## src/rtl/counter_pkg.sv

```systemverilog
// Shared types and constants for the counter observer: the snapshot record
// carried through the FIFO and the default queue depth.
package counter_pkg;

    localparam int CNT_W         = 8;
    localparam int DEFAULT_DEPTH = 4;

    typedef struct packed {
        logic [CNT_W-1:0] value;
        logic [CNT_W-1:0] delta;
        logic             wrap;
        logic             loaded;
    } snap_t;

endpackage

```

## src/rtl/snap_fifo.sv

```systemverilog
// Synchronous FIFO of snapshot records. The head is read straight from storage
// and forced to zero while empty.
module snap_fifo
    import counter_pkg::*;
#(
    parameter int DEPTH = DEFAULT_DEPTH
) (
    input  logic  clk,
    input  logic  reset,
    input  logic  push,
    input  logic  pop,
    input  snap_t wdata,
    output snap_t rdata,
    output logic  full,
    output logic  empty
);

    localparam int AW = $clog2(DEPTH);

    snap_t         mem [DEPTH];
    logic [AW-1:0] wr_ptr;
    logic [AW-1:0] rd_ptr;
    logic [AW:0]   count;
    logic          do_push;
    logic          do_pop;

    assign full    = (count == (AW+1)'(DEPTH));
    assign empty   = (count == '0);
    // A push into a full FIFO is still taken when the head leaves at the same edge.
    assign do_push = push && (!full || pop);
    assign do_pop  = pop && !empty;
    assign rdata   = empty ? '0 : mem[rd_ptr];

    // NOTE: storage is not reset; only the pointers and count are, and the empty
    // mask on rdata keeps stale contents from ever being observed.
    always_ff @(posedge clk) begin
        if (do_push) begin
            mem[wr_ptr] <= wdata;
        end
    end

    // NOTE: sequential state uses non-blocking assignments so every register
    // samples pre-edge values regardless of statement order.
    always_ff @(posedge clk) begin
        if (!reset) begin
            wr_ptr <= '0;
            rd_ptr <= '0;
            count  <= '0;
        end else begin
            if (do_push) wr_ptr <= wr_ptr + 1'b1;
            if (do_pop)  rd_ptr <= rd_ptr + 1'b1;
            case ({do_push, do_pop})
                2'b10:   count <= count + 1'b1;
                2'b01:   count <= count - 1'b1;
                default: count <= count;
            endcase
        end
    end

endmodule

```

## src/rtl/counter_reader.sv

```systemverilog
// Observer beside the 8-bit loadable counter: tracks wrap/load history, builds
// tagged snapshots on request and queues them for a valid/ready consumer.
module counter_reader
    import counter_pkg::*;
#(
    parameter int DEPTH = DEFAULT_DEPTH
) (
    input  logic             clk,
    input  logic             reset,
    input  logic [CNT_W-1:0] cnt_data,
    input  logic             cnt_wr,
    input  logic             snap_req,
    output logic             out_valid,
    input  logic             out_ready,
    output logic [CNT_W-1:0] out_value,
    output logic [CNT_W-1:0] out_delta,
    output logic             out_wrap,
    output logic             out_loaded,
    output logic             overflow,
    input  logic             ovf_clr
);

    logic [CNT_W-1:0] prev_data;
    logic             prev_wr;
    logic             hist_ok;
    logic [CNT_W-1:0] last_snap;
    logic             wrap_s;
    logic             load_s;

    logic             wrap_evt;
    logic             load_evt;
    logic             pop;
    logic             accept;
    logic             drop;
    logic             full;
    logic             empty;
    snap_t            entry;
    snap_t            head;

    // The counter shows a load one edge after cnt_wr, so a load to 00 is masked by prev_wr.
    assign wrap_evt = hist_ok && (prev_data == 8'hFF) && (cnt_data == 8'h00) && !prev_wr;
    assign load_evt = cnt_wr;

    assign out_valid = !empty;
    assign pop       = out_valid && out_ready;
    assign accept    = snap_req && (!full || pop);
    assign drop      = snap_req && !accept;

    assign entry.value  = cnt_data;
    assign entry.delta  = cnt_data - last_snap;
    assign entry.wrap   = wrap_s | wrap_evt;
    assign entry.loaded = load_s | load_evt;

    always_ff @(posedge clk) begin
        if (!reset) begin
            prev_data <= '0;
            prev_wr   <= 1'b0;
            hist_ok   <= 1'b0;
            last_snap <= '0;
            wrap_s    <= 1'b0;
            load_s    <= 1'b0;
            overflow  <= 1'b0;
        end else begin
            prev_data <= cnt_data;
            prev_wr   <= cnt_wr;
            hist_ok   <= 1'b1;
            if (accept) begin
                last_snap <= cnt_data;
                wrap_s    <= 1'b0;
                load_s    <= 1'b0;
            end else begin
                // Dropped snapshots leave the history accumulating for the next accepted one.
                wrap_s <= wrap_s | wrap_evt;
                load_s <= load_s | load_evt;
            end
            if (drop) begin
                overflow <= 1'b1;
            end else if (ovf_clr) begin
                overflow <= 1'b0;
            end
        end
    end

    snap_fifo #(.DEPTH(DEPTH)) u_fifo (
        .clk   (clk),
        .reset (reset),
        .push  (accept),
        .pop   (pop),
        .wdata (entry),
        .rdata (head),
        .full  (full),
        .empty (empty)
    );

    assign out_value  = head.value;
    assign out_delta  = head.delta;
    assign out_wrap   = head.wrap;
    assign out_loaded = head.loaded;

endmodule
```

## config.mk

```make
export PLATFORM = asap7
export DESIGN_NAME = counter_reader
export DESIGN_NICKNAME = d
export VERILOG_FILES = /design/src/rtl/counter_pkg.sv /design/src/rtl/snap_fifo.sv /design/src/rtl/counter_reader.sv
export SDC_FILE = /design/constraint.sdc
export NUM_CORES = 1
export LEC_CHECK = 0
export BUFFER_PORTS_ARGS = -buffer_cell BUFx4_ASAP7_75t_R
export CAP_MARGIN = 20
export CELL_PAD_IN_SITES_DETAIL_PLACEMENT = 1
export CELL_PAD_IN_SITES_GLOBAL_PLACEMENT = 2
export CORE_AREA = 1.5 1.5 14.8 15
export CORNER = WC
export CTS_BUF_LIST = BUFx16f_ASAP7_75t_R
export DETAILED_ROUTE_END_ITERATION = 8
export DIE_AREA = 0 0 16.3 16.5
export GPL_TIMING_DRIVEN = 0
export PLACE_DENSITY = 0.84
export SYNTH_ARGS = -nofsm -noshare
export SYNTH_HDL_FRONTEND = slang
export SYNTH_SLANG_ARGS = --single-unit
```

## constraint.sdc

```tcl
# times in ps, capacitances in fF
create_clock -name clk -period 580 [get_ports clk]
set_clock_uncertainty 15 [all_clocks]
set_input_delay 87 -clock clk [delete_from_list [all_inputs] [get_ports clk]]
set_output_delay 87 -clock clk [all_outputs]
set_load 1 [all_outputs]
```

==> results.txt, run 1 <==
total die area: 269 µm²
maximum ir drop on the vdd rail: 1.68 mV
Diodes inserted: 0
fin crit share: 96.7%
Endpoint, Worst Hold: hist_ok
Vias: 4749
Max Fclk: 1.78 GHz
total detailed-routing wirelength: 1500 µm
post-route ant nets: 0
Req. time, crit path: 478 ps
Switching Fraction: 25.5%
area growth from synthesis to layout: 13.1%
Starting Density: 40.5%
overall overflow remaining after global route: 0
post-cts sizing count: 0
PnR Total Power: 0.565 mW
Compound-Gate Fraction of Synth Area: 24.1%
global router's overall resource usage: 7.04%
power share of the clock group: 25.7%
fill cell instance count of the final layout: 1131
kind of end point of the critical path: output port
largest area contributor in the synthesized netlist: DFFHQNx1
ranking of synthesized cells by area: DFFHQNx1 42%, OA21x2 9.2%, NAND2x1 8.8%, OA211x2 8.0%, AND2x2 3.9%
setup repair after global routing missed its margin: no
combinational family with the most area after synthesis: compound AO/OA/AOI/OAI gates
net load switching power: 0.144 mW
weighted congestion at the end of routability-driven global placement: 0.532
xor and xnor fraction of the mapped netlist area: 3.61%
area share of the largest cell type after synthesis: 41.8%
count of unresolved DRC violations after routing: 0
wire length on M3: 742 µm
Hold/Removal Path Class: in2reg
Avg Vias per Cell: 6.84
Power Dens Cells: 7020 nW/µm²
TritonCTS buffer count: 9
via count of the first global-routing pass: 4635
Root Buffer: BUFx16f
Post-Place Setup Slack: 90.3 ps
routed len/inst: 2.17 µm
data arrival time of the worst path: 459 ps
post-route M2 wirelength: 652 µm
Pleak: 997 nW
Setup Buffers After CTS: 0
Top Ports: 34
Hold Path Cell Cnt: 1
Die Y: 16.5 µm
H-Tree Level Count: 3
number of different library cells in the post-synthesis netlist: 33
wire length of the first global-routing pass: 2380 µm
gate count after technology mapping: 549
slack of the worst reg-to-reg path: 97 ps
Clk Latency, worst-skew pair: 67 ps
M4 wire length: 73 µm
horizontal die dimension: 16.3 µm
total core area: 176 µm²
Net Count, Synth: 564
Reg clk slew, reported paths: 17 ps
final number of setup-violating endpoints: 0
worst slew margin relative to its limit: 47.8%
final count of hold timing violations: 0
Final TNS setup: 0 ps
post-layout minimum cycle time: 561 ps
CTS sink count: 102
area share of and/or/nand/nor cells after synthesis: 21.0%
placement row count: 49
crit path setup slack, layout: 18.9 ps
Warnings, synthesis: 1
share of cells above drive strength 1: 48.5%
clock tree from TritonCTS: built
part of the Yosys area used for sequential elements: 41.8%
syn_area_per_cell: 0.130 µm²
detailed router's first-iteration violation count: 72
Sequential Power Share: 46.7%
adder and majority gate portion of the synthesized area: 0.471%
Internal Pwr Total: 0.420 mW
CTS max path bufs: 2
count of port buffers added during placement: 32
worst reg-to-reg path cell count: 7
power share of the combinational group: 27.6%
Post-CTS Hold Fix Bufs: 0
final number of max-transition violations: 0
commonest non-fill, non-tap cells in the layout: 102 x DFFHQNx1, 72 x NAND2x1, 64 x OA21x2
outcome: finished clean
Worst Path Max Fanout: 10
leading cell type in the layout, fill and taps excluded: DFFHQNx1
Crit Path Category: reg2out
startpoint of the worst-slack reg-to-reg timing path: u_fifo.count[1]
area of the mapped netlist: 71.2 µm²
FF-to-FF End: u_fifo.mem[2][15]
First-pass DRT Iterations: 3
hold path startpoint: reset
largest net degree at the start of global routing: 15
Post-layout nets: 607
max-capacitance violation count: 0
startpoint types: flip-flop
transition time of the tightest slew-check pin: 167 ps
placed wire-length estimate after detailed placement: 1140 µm
flop and latch count out of synthesis: 102
-- through the flow --
step | hold slack (ps) | util [%] | std cells | area (µm²)
final | 35.0 | 45.8 | 694 | 80.5
after CTS | 32.9 | 45.8 | 694 | 80.5
after detailed placement | 83.2 | 44.0 | 679 | 77.3
after floorplan | 56.0 | - | 549 | 71.2
after global routing | 31.3 | 45.8 | 694 | 80.5
after global placement | 82.1 | 44.0 | 679 | 77.3
-- layout make-up --
class,count,area (µm²),share of cell area [%]
plain buffers,47,4.02,5.00
clock buffers,9,2.89,3.59
clock inverters,6,0.306,0.380
inverters,53,2.36,2.93
multi-input cells,347,35.1,43.5
flip-flops and latches,102,29.7,36.9
well taps,98,2.86,3.55
repair buffers,32,3.27,4.06
-- synth_stat cells --
cell type and number:
OR4x1 5, AOI21x1 6, AO32x1 2, BUFx2 34, XNOR2x2 11, INVx2 1, DFFHQNx1 102, BUFx3 8
FAx1 1, OA222x2 1, INVx1 51, BUFx6f 4, NOR2x1 16, INVx3 1, OA22x2 2, OAI21x1 2
OR3x1 10, AND4x1 1, AND2x2 32, NAND2x1 72, MAJx2 1, XOR2x2 5, OA21x2 64, AO221x1 2
AO21x2 6, AND2x4 1, OR2x2 24, OA211x2 49, AO21x1 23, AO22x1 3, AND3x1 7, OR5x1 1
BUFx12f 1
-- routing by layer --
layer	vias to the layer above	track usage, %	share of wire [%]
M6	0	0	0
M3	150	14.4	49
M5	0	2.22	2.3
M1	1891	-	-
M4	30	1.47	4.9
M7	-	0	0
M2	2678	16.0	43
-- power by group through the flow --
stage          Clock (mW)  Sequential [mW]  Combinational (mW)
3_5_place_dp            0            0.268               0.155
5_1_grt             0.151            0.266               0.164
2_1_floorplan           0            0.266               0.132
3_3_place_gp            0            0.268               0.152
6_report            0.145            0.264               0.156
4_1_cts             0.147            0.264               0.156
-- worst max-delay path by stage --
stage                 from                 to  slack (ps)
6_report         flip-flop       out_delta[5]          19
5_1_grt          flip-flop       out_delta[5]         0.6
4_1_cts          flip-flop       out_delta[5]          18
3_5_place_dp   cnt_data[1]   u_fifo.mem[0][8]          90
3_3_place_gp      snap_req  u_fifo.mem[2][10]          94
2_1_floorplan  cnt_data[0]   u_fifo.mem[0][8]         129
-- worst max-delay path: stages (launching register included) --
cell,delay (ps)
DFFHQNx1,121
INVx1,62
BUFx2,61
OA211x2,68
OA21x2,38
BUFx4,39
-- registers in the layout (all words and copies together), names as in the netlist, named ones only --
| register | count |
|---|---|
| u_fifo.mem | 72 |
| last_snap | 8 |
| prev_data | 8 |
| u_fifo.count | 3 |
| u_fifo.rd_ptr | 2 |
| u_fifo.wr_ptr | 2 |
| hist_ok | 1 |
| load_s | 1 |
| overflow | 1 |
| prev_wr | 1 |
| wrap_s | 1 |
-- kinds of logic (layout without fill, tap and decap cells) --
group           after synthesis  count (layout)
xor+xnor                     16              16
fa+ha+maj                     2               2
buf+inv                     100             147
simple gates                169             169
compound gates              160             160
flops                       102             102
(Power assumes the default switching activity.)
==> run 2, diff against run 1 <==
--- a/config.mk
+++ b/config.mk
@@ -15,7 +15,7 @@
 export DETAILED_ROUTE_END_ITERATION = 8
 export DIE_AREA = 0 0 16.3 16.5
 export GPL_TIMING_DRIVEN = 0
-export PLACE_DENSITY = 0.84
+export PLACE_DENSITY = 0.8
 export SYNTH_ARGS = -nofsm -noshare
 export SYNTH_HDL_FRONTEND = slang
 export SYNTH_SLANG_ARGS = --single-unit
==> run 2 against run 1 <==
Sequential share of layout area shrank 0.29 points; wire length is essentially flat; sequential cell count is the same; combinational power is essentially flat; via count shrank 0.74%; non-clock buffer count is the same; critical path type unchanged; critical endpoint unchanged; highest routed layer unchanged.
==> results.txt, run 2 (synthesized netlist as in run 1, its figures left out) <==
total die area: 269 µm²
total detailed-routing wirelength: 1500 µm
horizontal die dimension: 16.3 µm
Vias: 4714
Root Buffer: BUFx16f
final number of setup-violating endpoints: 0
Worst Path Max Fanout: 10
Setup Buffers After CTS: 0
Top Ports: 34
placement row count: 49
Final TNS setup: 0 ps
final number of max-transition violations: 0
overall overflow remaining after global route: 0
top register by number of flip-flops: u_fifo.mem
cell type group with the largest total delay on the critical path: buffers and inverters
largest registers: u_fifo.mem (72), last_snap (8), prev_data (8)
commonest non-fill, non-tap cells in the layout: 102 x DFFHQNx1, 72 x NAND2x1, 64 x OA21x2
post-layout minimum cycle time: 558 ps
count of port buffers added during placement: 32
final instance area: 81.1 µm²
share of cells above drive strength 1: 49.0%
Avg Vias per Cell: 6.79
transition time of the tightest slew-check pin: 188 ps
Hold/Removal Path Class: in2reg
Clk Latency, worst-skew pair: 68 ps
Die Y: 16.5 µm
final count of hold timing violations: 0
leading cell type in the layout, fill and taps excluded: DFFHQNx1
instance area after placement: 77.3 µm²
startpoint types: flip-flop
total core area: 176 µm²
largest stage delay on the critical path: 121 ps
wire length of the first global-routing pass: 2360 µm
Starting Density: 40.5%
CTS max path bufs: 2
max-capacitance violation count: 0
data arrival time of the worst path: 456 ps
post-cts sizing count: 0
setup repair after global routing missed its margin: no
Post-layout nets: 607
CTS sink count: 102
routing usage on M3: 14.4%
First-pass DRT Iterations: 4
most congested layer reported by global routing: M2
GR M2 Demand/Resource: 15.9%
Pleak: 1010 nW
outcome: finished clean
worst slew margin relative to its limit: 41.2%
Crit Path Category: reg2out
count of unresolved DRC violations after routing: 0
Max Fclk: 1.79 GHz
placed wire-length estimate after detailed placement: 1130 µm
Req. time, crit path: 478 ps
detailed router's first-iteration violation count: 85
TritonCTS buffer count: 9
H-Tree Level Count: 3
clock tree from TritonCTS: built
global router's overall resource usage: 6.98%
ordered cell list for the critical path: INVx1 > BUFx2 > OA211x2 > OA21x2 > BUFx4
via count of the first global-routing pass: 4563
Reg clk slew, reported paths: 18 ps
area growth from synthesis to layout: 14.0%
buffers and inverters on the worst path: 3
Diodes inserted: 0
GR M4 Demand/Resource: 1.77%
kind of end point of the critical path: output port
slowest cell on the critical path: DFFHQNx1
routed len/inst: 2.17 µm
Post-CTS Hold Fix Bufs: 0
post-route ant nets: 0
fin crit share: 96.2%
Power Dens Cells: 7240 nW/µm²
largest net degree at the start of global routing: 17
maximum ir drop on the vdd rail: 2.17 mV
weighted congestion at the end of routability-driven global placement: 0.532
number of flip-flops in the largest register: 72
-- run 2: changes by cell type in the layout (fill, tap and decap cells not counted), sizes merged --
| cell | change |
|---|---|
| BUF | +2 |
| INV | -2 |
-- run 2: final timing paths --
kind	slack (ps)	endpoint	cells past startpoint	startpoint
max reg2reg	101	u_fifo.mem[2][12]	7	u_fifo.count[1]
min reg2reg	83	u_fifo.mem[3][1]	2	u_fifo.mem[3][1]
max	22	out_delta[5]	5	flip-flop
min	34	hist_ok	1	reset
-- run 2: cell type report --
cell class	instances	area, µm²
Sequential cell	102	29.7
Timing Repair Buffer	32	3.27
Clock inverter	4	0.306
Inverter	53	2.36
Multi-Input combinational cell	347	35.1
Clock buffer	11	3.53
Tap cell	98	2.86
Buffer	47	4.02
Fill cell	1109	94.6
-- run 2: where the power goes --
group,internal [mW],leakage (nW),switching (mW)
clock,0.104,82.4,0.0646
combinational,0.0944,620,0.0606
sequential,0.240,310,0.0231
-- run 2: per-layer routing --
layer  vias up  routed length [µm]
M6           0                   0
M3         142                 743
M7           -                   0
M5           0                  27
M1        1891                   -
M4          32                  65
M2        2649                 667
-- run 2: stage by stage --
step / hold WS [ps] / setup slack (ps) / cells / total power [mW] / utilization, %
floorplan: 56.0 / 129 / 549 / 0.398 / -
global placement: 81.9 / 89.0 / 679 / 0.421 / 44.0
detailed placement: 83.5 / 89.9 / 679 / 0.423 / 44.0
CTS: 28.5 / 13.0 / 694 / 0.590 / 46.2
global route: 30.5 / 0.193 / 694 / 0.605 / 46.2
finish: 34.0 / 21.9 / 694 / 0.588 / 46.2
==> run 3, diff against run 2 <==
--- a/config.mk
+++ b/config.mk
@@ -9,13 +9,14 @@
 export CAP_MARGIN = 20
 export CELL_PAD_IN_SITES_DETAIL_PLACEMENT = 1
 export CELL_PAD_IN_SITES_GLOBAL_PLACEMENT = 2
-export CORE_AREA = 1.5 1.5 14.8 15
+export CORE_AREA = 1.5 1.5 15.5 15.7
 export CORNER = WC
 export CTS_BUF_LIST = BUFx16f_ASAP7_75t_R
 export DETAILED_ROUTE_END_ITERATION = 8
-export DIE_AREA = 0 0 16.3 16.5
+export DIE_AREA = 0 0 17 17.2
 export GPL_TIMING_DRIVEN = 0
-export PLACE_DENSITY = 0.8
+export PLACE_DENSITY = 0.77
+export RECOVER_POWER = 25
 export SYNTH_ARGS = -nofsm -noshare
 export SYNTH_HDL_FRONTEND = slang
 export SYNTH_SLANG_ARGS = --single-unit
==> constraint.sdc (replaced) <==
# times in ps, capacitances in fF
create_clock -name clk -period 500 [get_ports clk]
set_clock_uncertainty 15 [all_clocks]
set_input_delay 75 -clock clk [delete_from_list [all_inputs] [get_ports clk]]
set_output_delay 75 -clock clk [all_outputs]
set_load 1 [all_outputs]
==> run 3 against run 2 <==
Setup slack got worse by 6.7 ps; critical path depth decreased by 1; combinational power increased by 17%; die area increased by 8.7%; largest cell class unchanged; largest power group unchanged.
==> results.txt, run 3 (synthesized netlist as in run 1, its figures left out) <==
routed len/inst: 2.17 µm
largest net degree at the start of global routing: 17
PnR Total Power: 0.683 mW
Starting Density: 36.2%
Diodes inserted: 0
TritonCTS buffer count: 9
top register by number of flip-flops: u_fifo.mem
kind of end point of the critical path: output port
First-pass DRT Iterations: 4
post-layout minimum cycle time: 485 ps
ordered cell list for the critical path: BUFx2 > OA211x2 > OA21x2 > BUFx4
final count of hold timing violations: 0
Power Dens Cells: 8340 nW/µm²
Hold/Removal Path Class: in2reg
Post-layout nets: 610
commonest non-fill, non-tap cells in the layout: 101 x DFFHQNx1, 72 x NAND2x1, 64 x OA21x2
share of cells above drive strength 1: 49.7%
slowest cell on the critical path: DFFHQNx2
Die Y: 17.2 µm
final number of max-transition violations: 0
detailed router's first-iteration violation count: 154
fin crit share: 97.0%
final instance area: 81.9 µm²
instance area after placement: 77.5 µm²
wire length on M3: 763 µm
M4 wire length: 43 µm
final core utilization: 41.7%
weighted congestion at the end of routability-driven global placement: 0.536
FF-to-FF End: u_fifo.mem[2][14]
hold path startpoint: reset
max-capacitance violation count: 0
total core area: 196 µm²
post-route ant nets: 0
buffers and inverters on the worst path: 2
Avg Vias per Cell: 6.66
Final TNS setup: 0 ps
overall overflow remaining after global route: 0
total die area: 292 µm²
worst reg-to-reg path cell count: 8
horizontal die dimension: 17 µm
count of unresolved DRC violations after routing: 0
Hold Path Cell Cnt: 1
H-Tree Level Count: 3
largest registers: u_fifo.mem (72), last_snap (8), prev_data (8)
Final Non-Filler Cells: 704
wire length of the first global-routing pass: 2420 µm
startpoint types: flip-flop
CTS max path bufs: 2
Top Ports: 34
Worst Path Max Fanout: 10
area growth from synthesis to layout: 15.1%
Vias: 4690
Post-Place Setup Slack: 13.3 ps
Endpoint, Worst Hold: hist_ok
crit path setup slack, layout: 15.2 ps
largest stage delay on the critical path: 118 ps
Clk Latency, worst-skew pair: 68 ps
total detailed-routing wirelength: 1530 µm
Max Fclk: 2.06 GHz
via count of the first global-routing pass: 4653
dpl cells: 685
hold slack final: 20.3 ps
worst slew margin relative to its limit: 41.9%
global router's overall resource usage: 6.47%
clock tree from TritonCTS: built
leading cell type in the layout, fill and taps excluded: DFFHQNx1
startpoint of the worst-slack reg-to-reg timing path: u_fifo.count[1]
data arrival time of the worst path: 395 ps
transition time of the tightest slew-check pin: 186 ps
Req. time, crit path: 410 ps
number of flip-flops in the largest register: 72
slack of the worst reg-to-reg path: 19 ps
final number of setup-violating endpoints: 0
Pleak: 1030 nW
count of port buffers added during placement: 32
placed wire-length estimate after detailed placement: 1150 µm
CTS sink count: 102
outcome: finished clean
post-route M2 wirelength: 690 µm
Crit Path Category: reg2out
Reg clk slew, reported paths: 18 ps
Root Buffer: BUFx16f
setup repair after global routing missed its margin: no
maximum ir drop on the vdd rail: 2.53 mV
placement row count: 52
cell type group with the largest total delay on the critical path: flip-flops
-- run 3: worst max-delay path by stage --
stage,start,to,slack (ps),cells after the start
floorplan,cnt_data[0],u_fifo.mem[0][8],61,8
detailed placement,u_fifo.count[1],u_fifo.mem[2][10],13,7
finish,flip-flop,out_value[5],15,4
CTS,flip-flop,out_delta[5],2,5
global route,u_fifo.count[1],u_fifo.mem[2][14],4,8
global placement,u_fifo.count[1],u_fifo.mem[2][13],20,7
-- run 3: what timing repair did --
item,4_1_cts,5_1_grt
resized for setup,16,3
hold buffers,0,0
setup buffers,3,0
hold endpoints to repair,0,0
setup endpoints to repair,19,10
-- run 3: area by class of cell --
| type | count | area [µm²] |
|---|---|---|
| fill | 1202 | 114 |
| multi-input combinational | 347 | 35.1 |
| sequential | 102 | 29.8 |
| buffer | 47 | 4.30 |
| clock buffer | 11 | 3.53 |
| timing repair buffer | 35 | 3.48 |
| tap | 104 | 3.03 |
| inverter | 53 | 2.42 |
| clock inverter | 5 | 0.335 |
-- run 3: per-layer routing --
layer / part of all wire (%) / vias to the layer above / GRT usage, %
M6: 0 / 0 / 0
M7: 0 / - / 0
M2: 45 / 2647 / 15.3
M3: 50 / 111 / 13.2
M1: - / 1898 / -
M5: 2.0 / 0 / 1.65
M4: 2.8 / 34 / 1.15
-- run 3: where the power goes --
part	internal [mW]	total (mW)	leakage, nW	switching [mW]
clock	0.121	0.196	82.4	0.0752
sequential	0.279	0.306	310	0.0266
combinational	0.110	0.182	639	0.0708
total	0.509	0.683	1030	0.173
